## src/rtl/ms_interval_timer.sv

```systemverilog
// Millisecond interval timer driven by an external 1 ms clock-enable strobe.
// Supports one-shot and auto-reload operation, with a completed-period counter.
module ms_interval_timer #(
  parameter int W  = 16,
  parameter int CW = 8
) (
  input  logic          clk,
  input  logic          rst,
  input  logic          ce1ms,
  input  logic          start,
  input  logic          abort,
  input  logic          periodic,
  input  logic [W-1:0]  period_ms,
  output logic          busy,
  output logic          done,
  output logic [W-1:0]  elapsed_ms,
  output logic [CW-1:0] periods
);

  localparam logic [0:0] IDLE = 1'b0;
  localparam logic [0:0] RUN  = 1'b1;

  logic [0:0]    state_q, state_d;
  logic [W-1:0]  period_q, period_d;
  logic          periodic_q, periodic_d;
  logic [W-1:0]  elapsed_q, elapsed_d;
  logic [CW-1:0] periods_q, periods_d;
  logic          done_q, done_d;
  logic [W-1:0]  tickCount;

  assign tickCount = elapsed_q + W'(1);

  // Priority is abort, then start, then a tick; a start swallows any coincident tick.
  always_comb begin
    state_d    = state_q;
    period_d   = period_q;
    periodic_d = periodic_q;
    elapsed_d  = elapsed_q;
    periods_d  = periods_q;
    done_d     = 1'b0;
    if (abort) begin
      state_d   = IDLE;
      elapsed_d = '0;
    end else if (start) begin
      period_d   = period_ms;
      periodic_d = periodic;
      elapsed_d  = '0;
      if (period_ms == '0) begin
        state_d   = IDLE;
        done_d    = 1'b1;
        periods_d = CW'(1);
      end else begin
        state_d   = RUN;
        periods_d = '0;
      end
    end else if (state_q == RUN && ce1ms) begin
      if (tickCount == period_q) begin
        done_d    = 1'b1;
        periods_d = periods_q + CW'(1);
        if (periodic_q) begin
          elapsed_d = '0;
        end else begin
          state_d   = IDLE;
          elapsed_d = tickCount;
        end
      end else begin
        elapsed_d = tickCount;
      end
    end
  end

  always_ff @(posedge clk or posedge rst) begin
    if (rst) begin
      state_q    <= IDLE;
      period_q   <= '0;
      periodic_q <= 1'b0;
      elapsed_q  <= '0;
      periods_q  <= '0;
      done_q     <= 1'b0;
    end else begin
      state_q    <= state_d;
      period_q   <= period_d;
      periodic_q <= periodic_d;
      elapsed_q  <= elapsed_d;
      periods_q  <= periods_d;
      done_q     <= done_d;
    end
  end

  assign busy       = (state_q == RUN);
  assign done       = done_q;
  assign elapsed_ms = elapsed_q;
  assign periods    = periods_q;

endmodule

```

## config.mk

```make
export PLATFORM = ihp-sg13g2
export DESIGN_NAME = ms_interval_timer
export DESIGN_NICKNAME = d
export VERILOG_FILES = /design/src/rtl/ms_interval_timer.sv
export SDC_FILE = /design/constraint.sdc
export NUM_CORES = 1
export LEC_CHECK = 0
export ABC_AREA = 0
export ABC_CLOCK_PERIOD_IN_PS = 4400
export BUFFER_PORTS_ARGS = -buffer_cell sg13g2_buf_1
export CELL_PAD_IN_SITES_DETAIL_PLACEMENT = 0
export CELL_PAD_IN_SITES_GLOBAL_PLACEMENT = 1
export CORE_AREA = 22 22 125 128
export CTS_CLUSTER_DIAMETER = 80
export CTS_CLUSTER_SIZE = 8
export DETAILED_ROUTE_END_ITERATION = 16
export DIE_AREA = 0 0 147 150
export GPL_TIMING_DRIVEN = 0
export PLACE_DENSITY_LB_ADDON = 0.08
export SETUP_SLACK_MARGIN = 0.5
export SLEW_MARGIN = 20
export SYNTH_ARGS = -nofsm -noshare
export SYNTH_HDL_FRONTEND = slang
export SYNTH_SLANG_ARGS = --single-unit
```

## constraint.sdc

```tcl
create_clock -name clk -period 4.4 [get_ports clk]
set_input_delay 0.22 -clock clk [delete_from_list [all_inputs] [get_ports clk]]
set_output_delay 0.22 -clock clk [all_outputs]
set_load 0.02 [all_outputs]
```

==> impl_metrics.ini, run 1 <==
[status]
outcome = finished, final reports clean

[cts]
insertion_delay_ns = 0.23
clockBufferDepth = 2
clockRootBuffer = buf_4
cts_max_level = 3
cts_resized = 0
clk_pin_slew_ns = 0.05
ctsHoldBuffers = 0
cts.sinks = 43
cts_buffers = 9
cts_setup_buffers = 0
cts_tree = done

[floorplan]
initial_utilization_pct = 48.0
io_pins = 48
dieArea_um2 = 22100
nWellTaps = 0
fp.dieH_um = 150
dieWidth_um = 147
rows = 27
core_um2 = 10500

[synth]
synth.area.top_cells = dfrbpq_1 42%, nand2_1 6.5%, mux2_1 6.1%
synth-main-ff-cell = dfrbpq_1
synthTopCellsByCount = 45 x nand2_1, 43 x dfrbpq_1, 30 x nand3_1
synth_cells = 332
syn_avg_cell_area_um2 = 15.2
yosys_warnings = 1
synth.ff_latch_count = 43
synth.net_count = 354
yosysTopAreaCell = dfrbpq_1
synth.most_common_cell = nand2_1
syn-cell-area_um2 = 5040
ys_types = 28
synthDominantCellAreaShare_pct = 41.8
yosysSeqAreaShare_pct = 41.8

[placement]
port_buffers = 46
pre_cts_ws_ns = 1.85
hpwl_mm = 9.34
place_inst = 404
gp_congestion = 0.519
placed_area_um2 = 5560

[critical_path]
endpoint_kind = flop
slowest_stage = dfrbpq_1
cp_cell_sequence = buf_8, buf_1, and3_1, buf_8, buf_1, nand4_1, buf_4, or2_1, o21ai_1, and4_1, buf_8, nand3_1, buf_4, buf_1, buf_4, buf_1, nand2_1, nand3_1
start_kind = flop
path_class = flop to flop
critical_path.max_fanout = 8
critPathBufInv = 10
cp_top_family = buffers and inverters
arrival_ns = 2.70
critPathMaxStageDelay_ns = 0.21
worstPathRequired_ns = 4.50
cp_common_cell = buf_1

[drt]
wl_per_cell_um = 28.1
via_per_inst = 6.39
wl_mm = 11.8
vias = 2669
drt-initial-drc-count = 172
drc_errors = 0
postRouteAntennaNets = 0
drt_first_pass_iters = 4

[global_routing]
grt_use_total_pct = 7.42
use_metal2_pct = 19.0
grt_max_degree = 9
busiest_layer = Metal2
grt_overflow = 0
grtUsagemetal3_pct = 11.6
metal4_usage_pct = 0
grt_pass1_vias = 2651
grt_antenna_before_repair = 0
grt_pass1_wl_mm = 18.0

[sta]
fin_tns_setup_ns = 0
rsz0062_at_grt = no
slew_headroom_pct = 87.2
hold_ws_ns = 0.160
fin_crit_sh_pct = 59.1
fin_skew_ns = 0.00741
setup_slack_ns = 1.80
maxSlewViolCount = 0
fin_crit_ns = 2.60
drv_fanout = 0
setup_violations = 0
hold_viol = 0
worst_pin_slew_ns = 0.322
max_freq_ghz = 0.385

[final_layout]
final_net_count = 437
syn_to_final_growth_pct = 13.5
drive_gt1_share_pct = 4.78
antennaDiodeCount = 0
register_area_um2 = 2110
stdcell_count = 418
design_area_um2 = 5720
multi_input_area_um2 = 2620
fillers = 620

[power]
peakVddDrop_mv = 1.62
p_leak_nw = 318
powerDensity_nw_per_um2 = 145

[flow_run]
maxCapViolCount = 0

[worst_hold_path]
hp-class = primary input to flop
worst reg2reg max path, delay by kind of cell, from the launching register on:
family / cells / stage delay (ns)
buffers and inverters: 10 / 1.24
and+or+nand+nor: 7 / 0.91
DFF: 1 / 0.21
AOI/OAI and AO/OA: 1 / 0.13
final cells by class:
class | instances | area share (%)
Multi-Input combinational cell | 254 | 45.9
Sequential cell | 43 | 36.8
Timing Repair Buffer | 72 | 9.14
Buffer | 20 | 3.97
Clock buffer | 9 | 2.28
Inverter | 15 | 1.43
Clock inverter | 5 | 0.476
final timing paths:
check | from | end | slack (ns) | cells past startpoint
setup reg to reg | elapsed_ms[1] | elapsed_ms[13] | 1.80 | 18
hold / removal | periodic | periodic_q | 0.16 | 3
min in group asynchronous | rst | period_q[14] | 0.37 | 3
setup / recovery | elapsed_ms[1] | elapsed_ms[13] | 1.80 | 18
max in group asynchronous | rst | elapsed_ms[4] | 3.60 | 4
hold reg to reg | period_q[13] | period_q[13] | 0.33 | 1
power breakdown:
part | switching (W) | total [W] | internal [W]
sequential | 0.0000154 | 0.000571 | 0.000556
clock | 0.0000908 | 0.000170 | 0.0000786
combinational | 0.0000487 | 0.0000866 | 0.0000379
cells in the final DEF (no fill, tap or decap), types with 4 or more instances in the layout:
master and instances:
and2_1 8, xor2_1 4, nand2_1 45, mux2_1 17, and3_1 7, xnor2_1 13
nand4_1 23, nand2b_1 6, nor3_1 13, buf_4 13, nor2b_1 5, dfrbpq_1 43
inv_1 20, a21oi_1 7, buf_1 83, a22oi_1 9, and4_1 5, o21ai_1 14
nand3_1 30, nor4_1 22, nor2_1 16
flip-flops by register name (all words and copies together) (netlist names):
| register | cells |
|---|---|
| busy | 1 |
| done | 1 |
| period_q | 16 |
| elapsed_ms | 16 |
| periods | 8 |
| periodic_q | 1 |
through the flow:
step / power (W) / utilization [%]
floorplan: 0.000632 / -
global placement: 0.000659 / 51.2
detailed placement: 0.000665 / 53.0
CTS: 0.000833 / 54.5
global route: 0.000856 / 54.5
finish: 0.000828 / 54.5
metal layers:
layer | wire, um | up-vias
Metal1 | - | 1393
Metal5 | 20 | -
Metal4 | 205 | 2
Metal3 | 5310 | 57
Metal2 | 6220 | 1217
kinds of logic (layout without fill, tap and decap cells):
family / Yosys count / after routing / synth area share [%]
AOI/OAI and AO/OA: 31 / 31 / 6.01
xor gates and xnor gates: 17 / 17 / 4.90
buffers and inverters: 35 / 121 / 6.12
DFF: 43 / 43 / 41.8
muxes: 17 / 17 / 6.12
and+or+nand+nor: 189 / 189 / 35.0
Power figures use the tool's default switching activity.
==> run 2: changes to the inputs <==
--- a/config.mk
+++ b/config.mk
@@ -5,16 +5,16 @@
 export SDC_FILE = /design/constraint.sdc
 export NUM_CORES = 1
 export LEC_CHECK = 0
-export ABC_AREA = 0
-export ABC_CLOCK_PERIOD_IN_PS = 4400
+export ABC_AREA = 1
+export ABC_CLOCK_PERIOD_IN_PS = 2100
 export BUFFER_PORTS_ARGS = -buffer_cell sg13g2_buf_1
 export CELL_PAD_IN_SITES_DETAIL_PLACEMENT = 0
 export CELL_PAD_IN_SITES_GLOBAL_PLACEMENT = 1
-export CORE_AREA = 22 22 125 128
+export CORE_AREA = 22 22 131 134
 export CTS_CLUSTER_DIAMETER = 80
 export CTS_CLUSTER_SIZE = 8
 export DETAILED_ROUTE_END_ITERATION = 16
-export DIE_AREA = 0 0 147 150
+export DIE_AREA = 0 0 153 156
 export GPL_TIMING_DRIVEN = 0
 export PLACE_DENSITY_LB_ADDON = 0.08
 export SETUP_SLACK_MARGIN = 0.5
==> constraint.sdc (replaced) <==
create_clock -name clk -period 2.1 [get_ports clk]
set_input_delay 0.105 -clock clk [delete_from_list [all_inputs] [get_ports clk]]
set_output_delay 0.105 -clock clk [all_outputs]
set_load 0.02 [all_outputs]
==> run 2 against run 1 <==
Compared with the run above:
- the flow now finishes with violations (setup timing)
- core utilization down 6.1 points
- largest power group unchanged
- combinational power up 93%
- non-clock buffer count rose by 23
- highest routed layer is now Metal4
- register-to-register slack got worse by 1.8 ns
- hold slack got worse by 0.12 ns
- clock skew shrank 0.0026 ns
- final area rose by 0.76%
- sequential power grew 110%
- flip-flop and latch count stayed put
==> impl_metrics.ini, run 2 <==
[critical_path]
worstPathRequired_ns = 2.22
regToRegStartpoint = elapsed_ms[0]
reg2reg_slack_ns = -0.03
critPathBufInv = 3
critical_path.max_fanout = 4
crit_cells = 18
reg2reg_to = periods[3]
cp_cell_sequence = nand2_2, nor3_2, nand4_1, buf_1, nor2_1, nand2_1, nand2b_1, nand3_1, nand2_1, nor2b_1, nand3_1, nor2b_2, nand3_1, buf_1, nor3_2, buf_2, nand4_1, nand2_1
slowest_stage = dfrbpq_2
endpoint_kind = flop
cp-startpoint = elapsed_ms[0]
setup.worst_path.end = periods[3]
cp_top_family = simple AND/OR/NAND/NOR gates
start_kind = flop
path_class = flop to flop
critPathMaxStageDelay_ns = 0.22
arrival_ns = 2.25
rr_worst_depth = 18

[global_routing]
grt_use_total_pct = 6.35
grt_pass1_wl_mm = 16.7
grt_antenna_before_repair = 0
grt_max_degree = 9
grt_overflow = 0
grt_pass1_vias = 2567

[cts]
clockRootBuffer = buf_4
clockBufferDepth = 2
cts_buffers = 9
cts_tree = done
clk_pin_slew_ns = 0.05
ctsHoldBuffers = 0
cts.sinks = 43
cts_max_level = 3
insertion_delay_ns = 0.23

[final_layout]
syn_to_final_growth_pct = 25.5
design_area_um2 = 5760
final_cell_mix = 101 x buf_1, 79 x nand2_1, 43 x nand3_1, 39 x dfrbpq_1, 31 x inv_1
antennaDiodeCount = 0
final_common_cell = buf_1
final_net_count = 455
drive_gt1_share_pct = 13.7

[sta]
fin_skew_ns = 0.00483
hold_ws_ns = 0.0427
maxSlewViolCount = 0
fin_crit_ns = 2.13
worst_pin_slew_ns = 0.279
rsz0062_at_grt = yes
fin_crit_sh_pct = 101
slew_headroom_pct = 88.9
fin_tns_setup_ns = -0.0806
setup_slack_ns = -0.0268
hold_viol = 0
setup_violations = 6
drv_fanout = 0
max_freq_ghz = 0.470

[placement]
gp_congestion = 0.505
placed_area_um2 = 5050
hpwl_mm = 7.93
port_buffers = 47

[synth]
synth_compound_area_share_pct = 4.74
synth.ff_latch_count = 43
yosysTopAreaCell = dfrbpq_1
synthSimpleGateAreaFrac_pct = 35.3
syn_avg_cell_area_um2 = 14.7
synth.most_common_cell = nand2_1
synth_xor_area_share_pct = 4.11
synthTopCellsByCount = 85 x nand2_1, 43 x dfrbpq_1, 43 x nand3_1
synth_cells = 313
synth_mux_area_share_pct = 5.14
yosys_warnings = 1
synth.net_count = 335
synth_comb_area_leader = simple AND/OR/NAND/NOR gates
synthDominantCellAreaShare_pct = 45.9
synth.area.top_cells = dfrbpq_1 46%, nand2_1 13%, nand3_1 8.5%
synth-main-ff-cell = dfrbpq_1
ys_types = 24
yosysSeqAreaShare_pct = 45.9
syn-cell-area_um2 = 4590

[drt]
wl_per_cell_um = 24.5
drt-initial-drc-count = 82
via_per_inst = 5.59
wl_mm = 10.7
wl_metal4_um = 226
wl_metal3_mm = 4.71
drc_errors = 0
vias = 2444
drt_first_pass_iters = 4
wl_metal2_mm = 5.79
postRouteAntennaNets = 0

[floorplan]
dieWidth_um = 153
dieArea_um2 = 23900
initial_utilization_pct = 38.6
nWellTaps = 0
io_pins = 48
rows = 29
core_um2 = 11900
fp.dieH_um = 156

[worst_hold_path]
hp-class = primary input to flop

[status]
violations = setup timing
outcome = finished with violations

[power]
power_w = 0.00173
powerDensity_nw_per_um2 = 300
p_leak_nw = 400
peakVddDrop_mv = 3.90

[flow_run]
maxCapViolCount = 0
==> run 2: cell count changes after synthesis, moves of 8 or more <==
cell     previous run  this run
nor4_1             22         4
nand3_1            30        43
and2_1              8         0
nand4_1            23        13
inv_1              15        26
a22oi_1             9         0
nand2_2             0         8
nor3_1             13         1
nand2_1            45        85
==> run 2: report_power, final <==
| group | switching, W | internal (W) | total [W] |
|---|---|---|---|
| logic | 0.0000847 | 0.0000818 | 0.000167 |
| registers | 0.0000226 | 0.00116 | 0.00118 |
| clock network | 0.000209 | 0.000170 | 0.000380 |
| total | 0.000317 | 0.00141 | 0.00173 |
==> run 2: worst min-delay path, stage by stage <==
cell     delay, ns
buf_1         0.06
nand2_1       0.04
o21ai_1       0.04
==> run 2: how the worst min path moves through the flow <==
stage | startpoint | end | depth (start not counted)
after global placement | period_ms[2] | period_q[2] | 3
after detailed placement | period_ms[1] | period_q[1] | 3
final | period_ms[2] | period_q[2] | 3
after CTS | period_ms[2] | period_q[2] | 3
after floorplan | period_ms[11] | period_q[11] | 2
after global routing | period_ms[2] | period_q[2] | 3
==> run 2: cell families after synthesis <==
group	after synthesis
flops	43
mux	13
compound gates	24
xor+xnor	13
simple gates	186
buf+inv	34
==> run 2: area by class of cell <==
type / count / area (um^2)
Fill cell: 769 / 6130
Multi-Input combinational cell: 236 / 2310
Sequential cell: 43 / 2110
Timing Repair Buffer: 109 / 942
Inverter: 28 / 160
Clock buffer: 10 / 138
Buffer: 6 / 67.1
Clock inverter: 5 / 27.2
==> run 2: through the flow <==
step / cells / util [%] / setup WS, ns
finish: 437 / 48.4 / -0.0268
global route: 437 / 48.4 / -0.282
CTS: 424 / 47.0 / -0.0725
detailed placement: 375 / 42.5 / -0.570
global placement: 360 / 41.6 / -0.363
floorplan: 313 / - / 0.142
==> run 2: routing by layer <==
layer | global-route usage [%] | part of all wire [%] | vias to the layer above
Metal1 | - | - | 1328
Metal2 | 16.3 | 54 | 1083
Metal3 | 9.88 | 44 | 33
Metal4 | 0.118 | 2.1 | 0
Metal5 | 0 | 0 | -
==> run 2: timing repair <==
item / CTS / global route
endpoints found under the setup margin: 26 / 26
gates resized for setup: 17 / 14
setup buffers: 34 / 13
pin swaps: 23 / 27
==> run 3: changes to the inputs <==
--- a/config.mk
+++ b/config.mk
@@ -5,16 +5,15 @@
 export SDC_FILE = /design/constraint.sdc
 export NUM_CORES = 1
 export LEC_CHECK = 0
-export ABC_AREA = 1
 export ABC_CLOCK_PERIOD_IN_PS = 2100
 export BUFFER_PORTS_ARGS = -buffer_cell sg13g2_buf_1
 export CELL_PAD_IN_SITES_DETAIL_PLACEMENT = 0
 export CELL_PAD_IN_SITES_GLOBAL_PLACEMENT = 1
-export CORE_AREA = 22 22 131 134
+export CORE_AREA = 22 22 134 137
 export CTS_CLUSTER_DIAMETER = 80
 export CTS_CLUSTER_SIZE = 8
 export DETAILED_ROUTE_END_ITERATION = 16
-export DIE_AREA = 0 0 153 156
+export DIE_AREA = 0 0 156 159
 export GPL_TIMING_DRIVEN = 0
 export PLACE_DENSITY_LB_ADDON = 0.08
 export SETUP_SLACK_MARGIN = 0.5
==> run 3 against run 2 <==
Compared with the run above:
- the flow still finishes with violations (setup timing)
- combinational power is 11% higher
- clock power shrank 2%
- sequential share of layout area decreased by 4.7 points
- power up 1.6%
- critical path depth up 9
- routed wire length up 20%
- final cell count up 7.1%
- largest cell class unchanged
==> impl_metrics.ini, run 3 (synthesis gave the netlist of run 1 again) <==
[floorplan]
initial_utilization_pct = 39.7
dieArea_um2 = 24800
core_um2 = 12700
nWellTaps = 0
dieWidth_um = 156
io_pins = 48
fp.dieH_um = 159
rows = 30

[sta]
hold_viol = 0
setup_violations = 1
fin_crit_ns = 2.24
rsz0062_at_grt = yes
worst_pin_slew_ns = 0.355
slew_headroom_pct = 85.9
fin_crit_sh_pct = 107
maxSlewViolCount = 0
fin_skew_ns = 0.00597
max_freq_ghz = 0.445
fin_tns_setup_ns = -0.145
setup_slack_ns = -0.145
drv_fanout = 0

[cts]
cts.sinks = 43
cts_buffers = 9
cts_max_level = 3
clockBufferDepth = 2
clockRootBuffer = buf_4
insertion_delay_ns = 0.24
clk_pin_slew_ns = 0.05
ctsHoldBuffers = 0
cts_tree = done

[global_routing]
grt_use_total_pct = 7.22
grt_max_degree = 9
grt_antenna_before_repair = 0
grt_overflow = 0
grt_pass1_wl_mm = 19.9
grt_pass1_vias = 2883

[placement]
port_buffers = 46
hpwl_mm = 9.64
place_inst = 404
gp_congestion = 0.513

[drt]
drt_first_pass_iters = 5
wl_metal2_mm = 6.46
wl_metal3_mm = 5.67
drc_errors = 0
vias = 2889
wl_mm = 12.9
wl_per_cell_um = 27.6
via_per_inst = 6.17
wl_metal4_um = 775
postRouteAntennaNets = 0
drt-initial-drc-count = 246

[power]
p_sw_w = 0.000330
p_leak_nw = 419
p_int_w = 0.00142
seq_power_share_pct = 68.3
peakVddDrop_mv = 6.04
p_sw_share_pct = 18.8
pwr-share-comb_pct = 10.6
powerDensity_nw_per_um2 = 265
clkPwrFrac_pct = 21.1

[worst_hold_path]
hp-class = primary input to flop
min_to = periodic_q
hold_depth = 3
hp-start = periodic

[critical_path]
path_class = flop to flop
rr_worst_depth = 27
reg2reg_slack_ns = -0.14
regToRegStartpoint = elapsed_ms[1]
reg2reg_to = elapsed_ms[10]
arrival_ns = 2.37
endpoint_kind = flop
start_kind = flop
worstPathRequired_ns = 2.22
critical_path.max_fanout = 3

[final_layout]
final_net_count = 485
antennaDiodeCount = 0
final_common_cell = buf_1
syn_to_final_growth_pct = 31.6
drive_gt1_share_pct = 14.5
fillers = 731
final_cell_mix = 108 x buf_1, 37 x nand2_1, 36 x dfrbpq_1, 30 x nand3_1, 23 x nand4_1
stdcell_count = 468

[flow_run]
maxCapViolCount = 0

[status]
outcome = finished with violations
violations = setup timing
run 3: cell count changes in the layout (fill, tap and decap cells not counted), sizes merged, moves of 10 or more:
cell,delta
nand4,+10
nand3,-13
inv,-13
nor4,+18
nand2,-48
buf,+26
run 3: cell type report:
type	count	area, um^2	area share, %
Multi-Input combinational cell	254	2700	40.7
Sequential cell	43	2120	32.0
Timing Repair Buffer	120	1280	19.3
Buffer	20	281	4.24
Clock buffer	11	145	2.19
Inverter	15	81.6	1.23
Clock inverter	5	27.2	0.411
run 3: worst max-delay path by stage:
stage | cells past startpoint | startpoint | slack (ns) | to
2_1_floorplan | 12 | elapsed_ms[1] | 0.49 | periods[6]
4_1_cts | 27 | elapsed_ms[1] | 0.008 | elapsed_ms[10]
3_5_place_dp | 17 | elapsed_ms[1] | -0.48 | elapsed_ms[13]
5_1_grt | 27 | elapsed_ms[1] | -0.20 | elapsed_ms[10]
3_3_place_gp | 13 | elapsed_ms[3] | 0.25 | elapsed_ms[13]
6_report | 27 | elapsed_ms[1] | -0.14 | elapsed_ms[10]
run 3: power by group through the flow:
stage / Combinational, W / Clock [W] / Sequential [W]
after floorplan: 0.000118 / 0 / 0.00121
after global placement: 0.000168 / 0 / 0.00122
after detailed placement: 0.000180 / 0 / 0.00121
after CTS: 0.000186 / 0.000383 / 0.00120
after global routing: 0.000207 / 0.000414 / 0.00120
final: 0.000186 / 0.000371 / 0.00120
run 3: timing repair:
| item | 4_1_cts | 5_1_grt |
|---|---|---|
| setup buffers | 39 | 9 |
| gates resized for setup | 50 | 15 |
| pin swaps | 23 | 18 |
| setup endpoints to repair | 26 | 29 |
run 3: critical path: stages, from the launching register on:
cell and delay [ns]:
dfrbpq_2 0.20, buf_8 0.08, buf_16 0.06, and3_1 0.12
buf_8 0.08, buf_16 0.06, nand4_1 0.11, buf_1 0.11
buf_1 0.07, buf_1 0.06, buf_1 0.06, buf_1 0.06
buf_1 0.06, buf_1 0.06, buf_1 0.06, buf_1 0.06
buf_1 0.07, buf_1 0.07, buf_1 0.07, buf_1 0.06
buf_1 0.06, buf_1 0.06, buf_1 0.06, buf_1 0.07
buf_2 0.08, nor4_2 0.08, nand2_1 0.07, nand3_1 0.03
run 3: per-stage QoR:
step / instance area [um^2] / setup WS, ns / util, % / hold WS, ns / total power (W)
final: 6630 / -0.145 / 52.3 / 0.0222 / 0.00176
after global routing: 6630 / -0.203 / 52.3 / 0.0157 / 0.00182
after CTS: 6490 / 0.00804 / 51.1 / 0.00233 / 0.00177
after detailed placement: 5590 / -0.480 / 44.1 / 0.269 / 0.00139
after global placement: 5400 / 0.246 / 42.6 / 0.269 / 0.00138
after floorplan: 5070 / 0.487 / - / 0.201 / 0.00133
run 3: layer usage:
metal	global-route usage (%)	share of wire [%]	vias to the layer above
Metal2	18.4	50	1288
Metal5	0	0	-
Metal1	-	-	1495
Metal4	0	6.0	0
Metal3	11.2	44	106
